**src/rtl/spn_cipher_core.sv**
```systemverilog
// Iterative substitution-permutation block cipher: one round per enabled cycle
// over LANES byte lanes, with valid/ready handshakes on both sides.
module spn_cipher_core #(
  parameter int LANES  = 4,
  parameter int ROUNDS = 8
) (
  input  logic               CLK,
  input  logic               RST_N,
  input  logic               EN,
  input  logic               IN_VALID,
  output logic               IN_READY,
  input  logic               MODE,
  input  logic [7:0]         KEY,
  input  logic [8*LANES-1:0] DIN,
  output logic               OUT_VALID,
  input  logic               OUT_READY,
  output logic [8*LANES-1:0] DOUT,
  output logic               BUSY,
  output logic [7:0]         ROUND
);

  localparam int         W        = 8 * LANES;
  localparam logic [7:0] LAST_RND = 8'(ROUNDS - 1);

  typedef enum logic [1:0] {
    ST_IDLE,
    ST_RUN,
    ST_DONE
  } state_e;

  state_e         state_q, state_d;
  logic [7:0]     rnd_q, rnd_d;
  logic [W-1:0]   data_q, data_d;
  logic           mode_q, mode_d;
  logic [7:0]     key_q, key_d;

  logic [7:0]     rkey;
  logic [W-1:0]   enc_sub;
  logic [W-1:0]   enc_next;
  logic [W-1:0]   dec_next;
  logic           accept;
  logic           last_round;

  function automatic logic [7:0] s_box(input logic [7:0] x);
    return {x[6:0], x[7]} ^ 8'h63;
  endfunction

  function automatic logic [7:0] s_inv(input logic [7:0] y);
    logic [7:0] t;
    t = y ^ 8'h63;
    return {t[0], t[7:1]};
  endfunction

  assign rkey = key_q ^ rnd_q;

  // Encrypt substitutes then rotates lanes down by one; decrypt undoes the
  // rotation first and then the substitution, so it is an exact inverse.
  always_comb begin
    enc_sub  = '0;
    enc_next = '0;
    dec_next = '0;
    for (int i = 0; i < LANES; i++) begin
      enc_sub[i*8 +: 8] = s_box(data_q[i*8 +: 8] ^ rkey);
    end
    for (int i = 0; i < LANES; i++) begin
      enc_next[i*8 +: 8] = enc_sub[((i + 1) % LANES)*8 +: 8];
      dec_next[i*8 +: 8] = s_inv(data_q[((i + LANES - 1) % LANES)*8 +: 8]) ^ rkey;
    end
  end

  assign IN_READY   = (state_q == ST_IDLE) && EN && RST_N;
  assign accept     = IN_VALID && IN_READY;
  assign last_round = mode_q ? (rnd_q == 8'd0) : (rnd_q == LAST_RND);

  // NOTE: every signal gets a default before any branch, so no path through
  // this block leaves a variable unassigned and no latch is inferred.
  always_comb begin
    state_d = state_q;
    rnd_d   = rnd_q;
    data_d  = data_q;
    mode_d  = mode_q;
    key_d   = key_q;
    if (EN) begin
      unique case (state_q)
        ST_IDLE: begin
          if (accept) begin
            state_d = ST_RUN;
            data_d  = DIN;
            mode_d  = MODE;
            key_d   = KEY;
            rnd_d   = MODE ? LAST_RND : 8'd0;
          end
        end
        ST_RUN: begin
          data_d = mode_q ? dec_next : enc_next;
          if (last_round) begin
            state_d = ST_DONE;
            rnd_d   = 8'd0;
          end else begin
            rnd_d = mode_q ? (rnd_q - 8'd1) : (rnd_q + 8'd1);
          end
        end
        ST_DONE: begin
          if (OUT_READY) begin
            state_d = ST_IDLE;
          end
        end
        default: state_d = ST_IDLE;
      endcase
    end
  end

  // NOTE: state registers use non-blocking assignments so every flop samples
  // the pre-edge values regardless of statement order. The data register is a
  // plain flop vector, so it is reset along with the control state.
  always_ff @(posedge CLK or negedge RST_N) begin
    if (!RST_N) begin
      state_q <= ST_IDLE;
      rnd_q   <= 8'd0;
      data_q  <= '0;
      mode_q  <= 1'b0;
      key_q   <= 8'd0;
    end else begin
      state_q <= state_d;
      rnd_q   <= rnd_d;
      data_q  <= data_d;
      mode_q  <= mode_d;
      key_q   <= key_d;
    end
  end

  assign OUT_VALID = (state_q == ST_DONE);
  assign BUSY      = (state_q == ST_RUN);
  assign ROUND     = BUSY ? rnd_q : 8'd0;
  assign DOUT      = OUT_VALID ? data_q : '0;

endmodule
```
**config.mk**
```make
export PLATFORM = asap7
export DESIGN_NAME = spn_cipher_core
export DESIGN_NICKNAME = d
export VERILOG_FILES = /design/src/rtl/spn_cipher_core.sv
export SDC_FILE = /design/constraint.sdc
export NUM_CORES = 1
export LEC_CHECK = 0
export BUFFER_PORTS_ARGS = -buffer_cell BUFx3_ASAP7_75t_R
export CORE_MARGIN = 3
export CORE_UTILIZATION = 45
export CORNER = BC
export CTS_CLUSTER_DIAMETER = 5
export DETAILED_ROUTE_END_ITERATION = 10
export PLACE_DENSITY = 0.72
export SLEW_MARGIN = 10
export SYNTH_ARGS = -nofsm -noshare
export SYNTH_HDL_FRONTEND = slang
export SYNTH_SLANG_ARGS = --single-unit
```
**constraint.sdc**
```tcl
# times in ps, capacitances in fF
create_clock -name CLK -period 210 [get_ports CLK]
set_input_delay 21 -clock CLK [delete_from_list [all_inputs] [get_ports CLK]]
set_output_delay 21 -clock CLK [all_outputs]
set_load 2 [all_outputs]
```
**asap7_excerpts/config.mk**
```make
# Some lines of asap7/config.mk
# A value set with ?= is a default, which the design's own settings replace.
export DONT_USE_CELLS          = *x1p*_ASAP7* *xp*_ASAP7*
export DONT_USE_CELLS          += SDF* ICG*
export MIN_ROUTING_LAYER       ?= M2
export MIN_CLK_ROUTING_LAYER   ?= M4
export MAX_ROUTING_LAYER       ?= M7
```
**asap7_excerpts/tech.lef**
```lef
# Some lines of asap7/lef/asap7_tech_1x_201209.lef
LAYER M2
  TYPE ROUTING ;
  DIRECTION HORIZONTAL ;
  WIDTH 0.018 ;
  PITCH 0.045 0.036 ;
END M2
LAYER M3
  TYPE ROUTING ;
  DIRECTION VERTICAL ;
  PITCH 0.036 ;
  WIDTH 0.018 ;
END M3
LAYER M4
  TYPE ROUTING ;
  DIRECTION HORIZONTAL ;
  PITCH 0.048 ;
  WIDTH 0.024 ;
END M4
LAYER M5
  TYPE ROUTING ;
  DIRECTION VERTICAL ;
  PITCH 0.048 ;
  WIDTH 0.024 ;
END M5
LAYER M6
  TYPE ROUTING ;
  DIRECTION HORIZONTAL ;
  PITCH 0.064 ;
  WIDTH 0.032 ;
END M6
LAYER M7
  TYPE ROUTING ;
  DIRECTION VERTICAL ;
  PITCH 0.064 ;
  WIDTH 0.032 ;
  TYPE ROUTING ;
  DIRECTION VERTICAL ;
END M7
# Some lines of asap7/lef/asap7sc7p5t_28_R_1x_220121a.lef
SITE asap7sc7p5t
  CLASS CORE ;
  SIZE 0.054 BY 0.270 ;
END asap7sc7p5t
```
**asap7_excerpts/setRC.tcl**
```tcl
# Some lines of asap7/setRC.tcl
# Resistance in kohm and capacitance in fF, per um of wire. Final timing uses extracted values instead.
set_layer_rc -layer M2 -resistance 4.62311E-02 -capacitance 1.84542E-01
set_layer_rc -layer M3 -resistance 3.63251E-02 -capacitance 1.53955E-01
set_layer_rc -layer M4 -resistance 2.03083E-02 -capacitance 1.89434E-01
set_layer_rc -layer M5 -resistance 1.93005E-02 -capacitance 1.71593E-01
set_layer_rc -layer M6 -resistance 1.18619E-02 -capacitance 1.76146E-01
set_layer_rc -layer M7 -resistance 1.25311E-02 -capacitance 1.47030E-01
set_wire_rc -signal -resistance 3.23151E-02 -capacitance 1.73323E-01
set_wire_rc -clock -resistance 5.13971E-02 -capacitance 1.44549E-01
```
**asap7_excerpts/cells.lib**
```liberty
/* Parts of the Liberty data used for synthesis and timing (excerpt, values as in the source).
   Cells: for some kinds of gate, the type with the most total area after synthesis of run 1. It
   also covers part of the worst setup path after layout of run 1. Some of that path's arcs have
   their delay table, in full. Units and nominal conditions, the same in each file, are given once.
   Other cells, attributes and tables are omitted. */
/* asap7/lib/NLDM/asap7sc7p5t_INVBUF_RVT_FF_nldm_220122.lib.gz */
library (asap7sc7p5t_INVBUF_RVT_FF_nldm_211120) {
  delay_model : table_lookup;
  capacitive_load_unit (1,ff);
  leakage_power_unit : "1pW";
  time_unit : "1ps";
  voltage_unit : "1V";
  input_threshold_pct_fall : 50;
  input_threshold_pct_rise : 50;
  nom_temperature : 0;
  nom_voltage : 0.77;
  output_threshold_pct_fall : 50;
  output_threshold_pct_rise : 50;
  slew_lower_threshold_pct_fall : 10;
  slew_lower_threshold_pct_rise : 10;
  slew_upper_threshold_pct_fall : 90;
  slew_upper_threshold_pct_rise : 90;
  operating_conditions (PVT_0P77V_0C) {
    process : 1;
    temperature : 0;
    voltage : 0.77;
  }
  lu_table_template (delay_template_7x7_x1) {
    variable_1 : input_net_transition;
    variable_2 : total_output_net_capacitance;
  }
  cell (BUFx3_ASAP7_75t_R) {
    area : 0.08748;
    pin (Y) {
      direction : output;
      function : "A";
      max_capacitance : 92.16;
      timing () {
        related_pin : "A";
        timing_sense : positive_unate;
        timing_type : combinational;
        cell_fall (delay_template_7x7_x1) {
          index_1 ("5, 10, 20, 40, 80, 160, 320");
          index_2 ("1.44, 2.88, 5.76, 11.52, 23.04, 46.08, 92.16");
          values ( \
            "12.1753, 13.7857, 16.5021, 21.2998, 30.376, 48.2728, 83.9723", \
            "13.7892, 15.4008, 18.1104, 22.91, 31.9999, 49.9048, 85.5989", \
            "16.8735, 18.4813, 21.196, 26.0084, 35.091, 52.977, 88.6855", \
            "21.4569, 23.1935, 26.0286, 30.9357, 40.0614, 57.9568, 93.6266", \
            "27.9178, 29.7985, 32.795, 37.8172, 47.0131, 64.9496, 100.498", \
            "36.7644, 38.8452, 42.1467, 47.4446, 56.6964, 74.5096, 110.114", \
            "49.6091, 51.953, 55.6697, 61.3955, 71.0156, 88.8578, 124.479" \
          );
        }
      }
    }
    pin (A) {
      direction : input;
      capacitance : 0.693513;
    }
  }
  cell (INVx2_ASAP7_75t_R) {
    area : 0.05832;
    pin (Y) {
      direction : output;
      function : "!A";
      max_capacitance : 92.16;
      timing () {
        related_pin : "A";
        timing_sense : negative_unate;
        timing_type : combinational;
        cell_fall (delay_template_7x7_x1) {
          index_1 ("5, 10, 20, 40, 80, 160, 320");
          index_2 ("1.44, 2.88, 5.76, 11.52, 23.04, 46.08, 92.16");
          values ( \
            "4.47426, 6.20442, 9.5891, 16.3103, 29.6125, 56.3383, 109.688", \
            "5.5889, 7.70026, 11.1566, 17.8942, 31.1912, 57.9566, 111.218", \
            "7.02784, 9.84565, 14.151, 21.0103, 34.3626, 60.9401, 114.352", \
            "8.81972, 12.6278, 18.3764, 26.9845, 40.8532, 67.3162, 120.692", \
            "10.8972, 15.9492, 23.5895, 35.3561, 52.8341, 80.2448, 133.61", \
            "13.0908, 19.7824, 30.0078, 45.5245, 69.041, 104.484, 160.105", \
            "14.6247, 23.7224, 37.5652, 58.4144, 90.0868, 136.842, 207.862" \
          );
        }
      }
    }
    pin (A) {
      direction : input;
      capacitance : 1.32045;
    }
  }
}
/* asap7/lib/NLDM/asap7sc7p5t_SIMPLE_RVT_FF_nldm_211120.lib.gz */
library (asap7sc7p5t_SIMPLE_RVT_FF_nldm_250407) {
  cell (NAND2x1_ASAP7_75t_R) {
    area : 0.08748;
    cell_leakage_power : 73.0228;
    leakage_power () {
      value : 73.0228;
    }
    pin (Y) {
      direction : output;
      function : "(!A) + (!B)";
      max_capacitance : 46.08;
    }
    pin (A) {
      direction : input;
      capacitance : 1.07898;
    }
    pin (B) {
      direction : input;
      capacitance : 1.08055;
    }
  }
  cell (NOR2x1_ASAP7_75t_R) {
    area : 0.08748;
    cell_leakage_power : 45.8729;
    leakage_power () {
      value : 45.8729;
    }
    pin (Y) {
      direction : output;
      function : "(!A * !B)";
      max_capacitance : 46.08;
    }
    pin (A) {
      direction : input;
      capacitance : 1.08944;
    }
    pin (B) {
      direction : input;
      capacitance : 1.10419;
    }
  }
  cell (XNOR2x2_ASAP7_75t_R) {
    area : 0.16038;
    cell_leakage_power : 154.365;
    leakage_power () {
      value : 154.365;
    }
    pin (Y) {
      direction : output;
      function : "(A * B) + (!A * !B)";
      max_capacitance : 92.16;
    }
    pin (A) {
      direction : input;
      capacitance : 1.08224;
    }
    pin (B) {
      direction : input;
      capacitance : 1.01434;
    }
  }
}
/* asap7/lib/NLDM/asap7sc7p5t_SEQ_RVT_FF_nldm_220123.lib */
library (asap7sc7p5t_SEQ_RVT_FF_nldm_220123) {
  cell (DFFASRHQNx1_ASAP7_75t_R) {
    area : 0.37908;
    leakage_power () {
      value : 190.671;
    }
    pin (QN) {
      direction : output;
      function : "IQN";
      max_capacitance : 46.08;
    }
    pin (CLK) {
      direction : input;
      capacitance : 0.503152;
    }
    pin (D) {
      direction : input;
      capacitance : 0.623429;
    }
    pin (RESETN) {
      direction : input;
      capacitance : 0.802909;
    }
    pin (SETN) {
      direction : input;
      capacitance : 1.16446;
    }
    ff (IQN,IQNN) {
      clear : "!SETN";
      clocked_on : "CLK";
      next_state : "!D";
      preset : "!RESETN";
    }
  }
}
```
# After elaboration in Yosys (flattened, before gate mapping)
# Cells that the tools add are included.
classes:
  n_reduce_logical: 9
  bitwise: 17
  addsub: 2
  eq_ne: 6
  muxes: 15
op_table:
  columns: ["operator", "count"]
  rows:
  - ["two-way mux 32 bit", 3]
  - ["bitwise XOR 8 bit", 9]
  - ["case mux 32 bit (2 select lines)", 1]
  - ["two-way mux 8 bit", 4]
  - ["inverter 4 bit", 8]
  - ["case mux 8 bit (2 select lines)", 1]
  - ["adder 8 x 1 -> 8 bit, second input constant", 1]
  - ["== test 8 x 3 -> 1 bit, second input constant", 1]
  - ["zero test 8 bit", 1]
  - ["subtractor 8 x 1 -> 8 bit, second input constant", 1]
  - ["two-way mux 2 bit", 3]
  - ["case mux 2 bit (3 select lines)", 1]
  - ["AND reduction 3 bit", 2]
  - ["!= test 2 x 1 -> 1 bit, second input constant", 2]
  - ["AND reduction 4 bit", 1]
  - ["logical AND 1 bit", 3]
  - ["two-way mux 3 bit", 1]
  - ["== test 2 x 1 -> 1 bit, second input constant", 1]
  - ["== test 2 bit, second input constant", 1]
  - ["zero test 2 bit", 1]
  - ["!= test 2 bit, second input constant", 1]
  - ["nonzero test 2 bit", 1]
  - ["two-way mux 1 bit", 1]
word_totals:
  wordCells: 54
  ff_bits: 51

# Longest topological paths before layout
# Gate-level depths: netlist of run 1.
logic_depth:
  word_depth: 6
  ltp_mapped: 9

# Worst setup path after synthesis of run 1
# No wires, ideal clock.
synth_timing:
  kind: "register to register"
  from: "reg mode_q"
  to: "reg rnd_q[6]"
  stages_incl_launch_ff: 10
  t_arrival_ps: 212.0
  synth_period_minus_slack_ps: 227.4
  slack_ps: -17.4
  t_required_ps: 194.6
  cell_sequence: "DFFASRHQNx1 -> BUFx2 -> INVx2 -> BUFx2 -> FAx1 -> INVx1 -> OR4x1 -> OA22x2 -> OR3x1 -> OAI21x1"
synth_between:
  elab_chain_len: 3
  word_cells_on_any_way: 4
  cone_classes: "4 x mux"
synth_lines:
  columns: ["item", "line_no", "rtl"]
  rows:
  - ["start: declaration", "34", "logic mode_q, mode_d;"]
  - ["start signal: assignment", "127", "mode_q <= mode_d;"]
  - ["two-way mux 8 bit or two-way mux 1 bit (tied branches)", "100, 73", null]
  - ["two-way mux 8 bit *", "96", "if (last_round) begin"]
  - ["case mux 8 bit (2 select lines) *", "84", "unique case (state_q)"]
  - ["end signal: assignment", "125", "rnd_q <= rnd_d;"]
  - ["end: declaration", "32", "logic [7:0] rnd_q, rnd_d;"]
# Every way passes the cells marked *; elsewhere a longest branch is shown, timed or not.
# A chain may end at the register's enable or synchronous reset.

# Worst setup path in the final report of run 1
layout_timing:
  from: "reg state_q[0]"
  to: "out BUSY"
layout_between:
  elab_chain_len: 1
layout_lines:
  columns: ["item", "line_no", "rtl"]
  rows:
  - ["start: declaration", "31", "state_e state_q, state_d;"]
  - ["start signal: assignment", "124", "state_q <= state_d;"]
  - ["== test 2 x 1 -> 1 bit", "133", "assign BUSY = (state_q == ST_RUN);"]
  - ["end: declaration", "18", "output logic BUSY,"]
# Every way passes these cells.

# Cells and area after synthesis of run 1, for the excerpt's cell types
synth_cell_usage:
  columns: ["cell", "count", "total_area_um2"]
  rows:
  - ["DFFASRHQNx1", 51, 19.333]
  - ["XNOR2x2", 56, 8.981]
  - ["NAND2x1", 51, 4.461]
  - ["NOR2x1", 44, 3.849]
  - ["BUFx3", 10, 0.875]
  - ["INVx2", 3, 0.175]
  - ["types not in the excerpt (31)", 231, 25.267]
  - ["all cells", 446, 62.942]

# Cell delays on the worst setup path of the routed design of run 1
# Extracted parasitics: loads include the wires, and delays are computed at the effective capacitance, not at the whole load.
layout_launch:
  kind: "register to output"
  launch_clk_at_ps: 44.8
layout_path_arcs:
  columns: ["cell", "arc", "edge_in_out", "wire_delay_in_ps", "input_slew_ps", "fanout", "output_load_fF", "cell_delay_ps"]
  rows:
  - ["DFFASRHQNx1", "CLK to QN", "rise to rise", 0.0, 21.0, 3, 3.72, 53.4]
  - ["BUFx3", "A to Y", "rise to rise", 0.2, 33.0, 2, 3.55, 20.4]
  - ["INVx4", "A to Y", "rise to fall", 0.3, 11.3, 12, 11.37, 10.8]
  - ["NAND2x2", "A to Y", "fall to rise", 0.6, 18.0, 5, 6.07, 18.2]
  - ["INVx2", "A to Y", "rise to fall", 0.8, 25.1, 5, 3.96, 11.8]
  - ["BUFx3", "A to Y", "fall to fall", 1.2, 17.1, 1, 2.70, 17.1]
layout_capture:
  t_arrival_ps: 180.4
  t_required_ps: 189.0
  slack_ps: 8.6

==> results.txt, run 1 <==
Synth Warn # - 1
Setup Skew - 4.27 ps
# fillers - 726
Fin area - 80.7 µm²
Vias - 4906
Vias per cell - 6.77
Area of the multi-input gates - 40.3 µm²
Unrepaired setup endpoints after global routing - false
Worst-Skew Late Latency - 46 ps
Die W - 17.8 µm
Vias in the first global route - 4558
Most Used Layer, Global Route - M2
Worst Tran Pin Value - 124 ps
Fin. Hold Viols - 0
I/O pins - 89
Leak - 0.0493 µW
Final period util - 95.9%
Global Route M3 Usage - 11.7%
Die Ht - 17.8 µm
Crit start category - flop
Clk root buf - BUFx4
Kind of critical path - reg2out
Clk pin slew, worst setup/hold paths - 22 ps
Final min period - 201 ps
Mapped Area - 62.9 µm²
TritonCTS Buffers - 5
Asr flop ratio synth - 100%
Worst hold path type - in2reg
Nets - 687
Worst-path cell chain - BUFx3 -> INVx4 -> NAND2x2 -> INVx2 -> BUFx3
1st-iter DRT viols - 107
Top_reg_cell synth - DFFASRHQNx1
Final Max Tran Viols - 0
DRC Markers - 0
HPWL after detailed placement - 1220 µm
Average cell area after synthesis - 0.141 µm²
Worst reg2reg path depth - 5
DR pass1 iterations - 4
Status - complete, no violations
Gr usage total - 6.11%
Setup tns final - 0 ps
Arr. time, crit path - 180 ps
Gate Count Post-Synth - 446
CTS Sinks - 51
Maxcap violations - 0
Crit. End Element - output pin
Dpl cell area - 73.9 µm²
Largest net degree at the start of global routing - 52
M2 Usage GRT - 13.2%
Initial Util - 47.1%
Die area - 318 µm²
Seq/Total Area, Yosys - 30.7%
Crit path buffers/inverters - 4
First-pass GRT wire length - 2500 µm
Worst Path Required - 189 ps
Top delay family on crit path - buffers and inverters
H-tree depth - 2
Clk buf depth - 2
Number of core rows - 42
Reg area - 19.3 µm²
CTS tree - done
M4 GRT Util - 2.91%
Total inserted antenna cells - 0
Yosys reg bits - 51
Slowest-stage cell, CP - DFFASRHQNx1
Area grow syn2layout - 28.3%
Worst path depth - 5
Pwr Density - 47300 nW/µm²
Worst vdd rail ir drop - 0.0125 V
Hold Path Depth - 4
Max FO, Critical Path - 12
Synth cell types - 37
Final setup violation count - 0
Port-buffer cells - 88
Wire per inst - 2.30 µm
Max_slew headroom - 61.1%
Max stage delay on crit path - 53 ps
Final GP Congestion - 0.520
Core area - 133 µm²
Most used cell, CP - BUFx3
GR Overflow Total - 0
Drt total wl - 1670 µm
Remaining antenna violation count - 0
Share of layout cells above drive strength 1 - 52.0%
Fmax - 4.97 GHz
==> kinds of logic (layout without fill, tap and decap cells) <==
family                   after synthesis  in the layout  share of synthesized area (%)
other                                  1             51                         0.0695
adder cells (fa/ha/maj)                1              1                          0.324
AND/OR/NAND/NOR                      129            129                           18.5
buffers and inverters                 51            196                           6.12
flip-flops                            51             51                           30.7
AO/OA/AOI/OAI                        138            138                           25.1
XOR/XNOR                              75             75                           19.2
==> worst paths after layout <==
path | from | to | slack [ps]
worst max-delay path | state_q[0]$_DFFE_PN0P_ | BUSY | 9
min in group asynchronous | RST_N | data_q[18]$_DFFE_PN0P_ | 7
worst min register to register | rnd_q[6]$_DFFE_PN0P_ | rnd_q[6]$_DFFE_PN0P_ | 46
worst max register to register | state_q[0]$_DFFE_PN0P_ | data_q[24]$_DFFE_PN0P_ | 10
max in group asynchronous | RST_N | rnd_q[5]$_DFFE_PN0P_ | 170
worst min-delay path | DIN[24] | data_q[24]$_DFFE_PN0P_ | 0.9
==> cells in the final DEF (no fill, tap or decap), types with 3 or more instances in the layout <==
cell type	netlist	routed
AOI211x1	3	3
BUFx2	21	67
AND2x2	8	8
DFFASRHQNx1	51	51
BUFx6f	4	5
OA21x2	19	19
AND3x1	12	12
OAI22x1	17	17
INVx2	3	4
NAND2x1	51	49
BUFx3	10	101
AO21x1	36	36
OR3x1	3	3
XNOR2x1	4	4
TIEHIx1	1	51
INVx1	11	9
OA211x2	30	30
OAI21x1	22	22
NOR2x1	44	36
XOR2x2	15	15
OR4x1	3	3
BUFx4	0	5
NOR2x2	0	8
NAND2x2	1	3
XNOR2x2	56	56
AOI21x1	5	5
==> worst min-delay path, delay by kind of cell <==
kind / cells / cell delay [ps]
AO/OA/AOI/OAI: 2 / 17
buffers and inverters: 2 / 22
==> per-layer routing <==
metal | wire length [µm] | up-vias | share of wire [%]
M7 | 0 | - | 0
M5 | 69 | 0 | 4.1
M2 | 598 | 2700 | 36
M3 | 774 | 312 | 46
M6 | 0 | 0 | 0
M4 | 224 | 51 | 13
M1 | - | 1843 | -
==> per-stage QoR <==
step           instances  worst slack [ps]  total power, µW  util, %  hold slack [ps]
2_1_floorplan        496             0.945             3170        -             4.10
3_3_place_gp         647              19.3             3480     55.3             34.9
3_5_place_dp         647              15.4             3510     55.3             35.1
4_1_cts              722              2.45             3770     59.8           0.0212
5_1_grt              725              1.14             3940     60.5            0.195
6_report             725              8.63             3820     60.5            0.918
==> report_power, final <==
| group | leakage (µW) | internal (µW) | switching [µW] | total [µW] |
|---|---|---|---|---|
| Clock | 0.000696 | 102 | 122 | 224 |
| Sequential | 0.00593 | 603 | 318 | 921 |
| Combinational | 0.0427 | 1550 | 1120 | 2670 |
| Total | 0.0493 | 2250 | 1560 | 3820 |
==> cells in the mapped netlist (3+ instances only) <==
master	count	share of area, %
XNOR2x2	56	14
AOI21x1	5	0.93
AND3x1	12	1.7
OAI22x1	17	3.9
INVx1	11	0.76
AOI211x1	3	0.83
BUFx3	10	1.4
NOR2x1	44	6.1
OR3x1	3	0.42
OA211x2	30	5.6
BUFx6f	4	0.93
BUFx2	21	2.4
AND2x2	8	1.1
DFFASRHQNx1	51	31
NAND2x1	51	7.1
INVx2	3	0.28
XOR2x2	15	3.8
XNOR2x1	4	1.1
OR4x1	3	0.49
OAI21x1	22	4.1
AO21x1	36	5.0
OA21x2	19	3.1
==> registers in the layout, summed over array words and instances (netlist names) <==
signal / cells
data_q: 32
key_q: 8
mode_q: 1
rnd_q: 8
state_q: 2
==> cell type report <==
class,count,area share (%)
Timing Repair Buffer,173,18.3
Inverter,15,0.993
Tap cell,84,3.03
Tie cell,51,2.76
Sequential cell,51,23.9
Multi-Input combinational cell,343,49.9
Clock buffer,8,1.10
==> what timing repair did <==
item,CTS,global route
resized for setup,3,16
pin swaps,0,1
hold buffers,63,2
endpoints found under the setup margin,35,29
cloned,0,1
hold endpoints to repair,39,2
setup buffers,4,0
Note: power is estimated with default switching activity, not from simulation.
==> run 2, diff against run 1 <==
--- a/config.mk
+++ b/config.mk
@@ -6,13 +6,14 @@
 export NUM_CORES = 1
 export LEC_CHECK = 0
 export BUFFER_PORTS_ARGS = -buffer_cell BUFx3_ASAP7_75t_R
-export CORE_MARGIN = 3
 export CORE_UTILIZATION = 45
 export CORNER = BC
 export CTS_CLUSTER_DIAMETER = 5
 export DETAILED_ROUTE_END_ITERATION = 10
+export MAX_ROUTING_LAYER = M5
 export PLACE_DENSITY = 0.72
 export SLEW_MARGIN = 10
 export SYNTH_ARGS = -nofsm -noshare
 export SYNTH_HDL_FRONTEND = slang
 export SYNTH_SLANG_ARGS = --single-unit
+export TNS_END_PERCENT = 5
==> results.txt, run 2 (synthesis gave the netlist of run 1 again) <==
Arr. time, crit path - 183 ps (was 180 ps)
Reg area - 19.3 µm² (unchanged)
Final min period - 204 ps (was 201 ps)
Die W - 13.8 µm (was 17.8 µm)
Port-buffer cells - 88 (unchanged)
Leak - 0.0480 µW (was 0.0493 µW)
Kind of critical path - reg2out (unchanged)
First-pass GRT wire length - 2280 µm (was 2500 µm)
Wire per inst - 2.00 µm (was 2.30 µm)
Die area - 191 µm² (was 318 µm²)
Share of layout cells above drive strength 1 - 49.7% (was 52.0%)
Most flop-heavy register - data_q (unchanged)
1st-iter DRT viols - 109 (was 107)
Total inserted antenna cells - 0 (unchanged)
Max FO, Critical Path - 17 (was 12)
Final period util - 97.2% (was 95.9%)
Number of core rows - 43 (was 42)
Area of the multi-input gates - 39.8 µm² (was 40.3 µm²)
Worst Tran Pin Value - 106 ps (was 124 ps)
Worst hold path type - in2reg (unchanged)
Most frequent cells in the layout - BUFx3 (101), XNOR2x2 (56), BUFx2 (54) (was BUFx3 (101), BUFx2 (67), XNOR2x2 (56))
Initial Util - 46.1% (was 47.1%)
Nets - 675 (was 687)
Largest net degree at the start of global routing - 51 (was 52)
TritonCTS Buffers - 5 (unchanged)
Max reg flops - 32 (unchanged)
Final Max Tran Viols - 0 (unchanged)
Clk root buf - BUFx4 (unchanged)
Setup tns final - 0 ps (unchanged)
Unrepaired setup endpoints after global routing - true (was false)
Worst Path Required - 189 ps (about the same)
DR pass1 iterations - 4 (unchanged)
Die Ht - 13.8 µm (was 17.8 µm)
Crit start category - flop (unchanged)
Placed Instances - 651 (was 647)
Fmax - 4.90 GHz (was 4.97 GHz)
HPWL after detailed placement - 1070 µm (was 1220 µm)
Final GP Congestion - 0.656 (was 0.520)
Clk buf depth - 2 (unchanged)
# fillers - 708 (was 726)
Fin. Hold Viols - 0 (unchanged)
Vias per cell - 6.69 (was 6.77)
Dpl cell area - 74.0 µm² (was 73.9 µm²)
Final setup violation count - 0 (unchanged)
Drt total wl - 1430 µm (was 1670 µm)
H-tree depth - 2 (unchanged)
CTS Sinks - 51 (unchanged)
GR Overflow Total - 0 (unchanged)
Setup Skew - 3.53 ps (was 4.27 ps)
DRC Markers - 0 (unchanged)
Core area - 137 µm² (was 133 µm²)
Status - complete, no violations (unchanged)
Maxcap violations - 0 (unchanged)
I/O pins - 89 (unchanged)
Biggest regs - data_q (32), key_q (8), rnd_q (8) (unchanged)
Post-Layout Cell Count - 714 (was 725)
Vias - 4780 (was 4906)
Clk pin slew, worst setup/hold paths - 22 ps (about the same)
Most common cell after layout, fill and taps aside - BUFx3 (unchanged)
Worst vdd rail ir drop - 0.0120 V (was 0.0125 V)
Gr usage total - 12.0% (was 6.11%)
Vias in the first global route - 4493 (was 4558)
Area grow syn2layout - 25.6% (was 28.3%)
Worst-Skew Late Latency - 45 ps (was 46 ps)
CTS tree - done (unchanged)
Crit. End Element - output pin (unchanged)
Max_slew headroom - 66.9% (was 61.1%)
Fin area - 79.1 µm² (was 80.7 µm²)
Remaining antenna violation count - 0 (unchanged)
Pwr Density - 47300 nW/µm² (about the same)
run 2: cell count changes in the layout (fill, tap and decap cells not counted):
| cell | change |
|---|---|
| BUFx12 | -2 |
| BUFx2 | -13 |
| INVx3 | +1 |
| INVx4 | +1 |
| NOR2x1 | +8 |
| NOR2x2 | -8 |
run 2: worst paths after layout:
path	slack [ps]	end	cells after the start	start
max in group asynchronous	175	data_q[17]$_DFFE_PN0P_	3	RST_N
min reg2reg	48	rnd_q[6]$_DFFE_PN0P_	1	rnd_q[6]$_DFFE_PN0P_
min	0.5	data_q[9]$_DFFE_PN0P_	3	DIN[9]
max reg2reg	7	rnd_q[6]$_DFFE_PN0P_	7	mode_q$_DFFE_PN0P_
min in group asynchronous	4	key_q[1]$_DFFE_PN0P_	3	RST_N
max	6	DOUT[28]	5	state_q[1]$_DFFE_PN0P_
run 2: worst max-delay path: stages (launching register included):
cell and delay, ps:
DFFASRHQNx1 55, INVx2 13, NAND2x2 14, BUFx10 22, NOR2x1 11, BUFx3 16
run 2: power breakdown:
part           total, µW  switching [µW]  internal (µW)
clock network        185             122           63.4
registers            908             305            603
logic               2650            1120           1530
run 2: final cells by class:
cell class	count	share of cell area, %
tie cells	51	2.82
flip-flops and latches	51	24.4
repair buffers	161	17.3
clock inverters	2	0.203
well taps	86	3.17
inverters	15	1.01
multi-input cells	343	50.4
clock buffers	5	0.645
run 2: layer usage:
metal	global-route usage, %	up-vias	routed length (µm)
M7	-	-	0
M6	-	0	0
M5	2.02	0	38
M4	1.86	56	120
M3	18.7	303	704
M2	22.3	2603	565
M1	-	1818	-
run 2: per-stage QoR:
step | utilization [%] | worst slack, ps | total power (µW) | hold WS (ps)
2_1_floorplan | - | 0.945 | 3170 | 4.10
3_3_place_gp | 54.2 | 17.3 | 3480 | 24.5
3_5_place_dp | 54.2 | 13.4 | 3500 | 24.2
4_1_cts | 57.7 | 4.54 | 3730 | 0.0495
5_1_grt | 57.9 | -1.55 | 3860 | 0.0523
6_report | 57.9 | 5.98 | 3740 | 0.477
run 2: what timing repair did:
item	CTS	global route
setup buffers	1	0
resized for setup	8	1
hold endpoints to repair	47	3
pin swaps	0	1
cloned	1	0
hold buffers	51	3
endpoints found under the setup margin	34	12
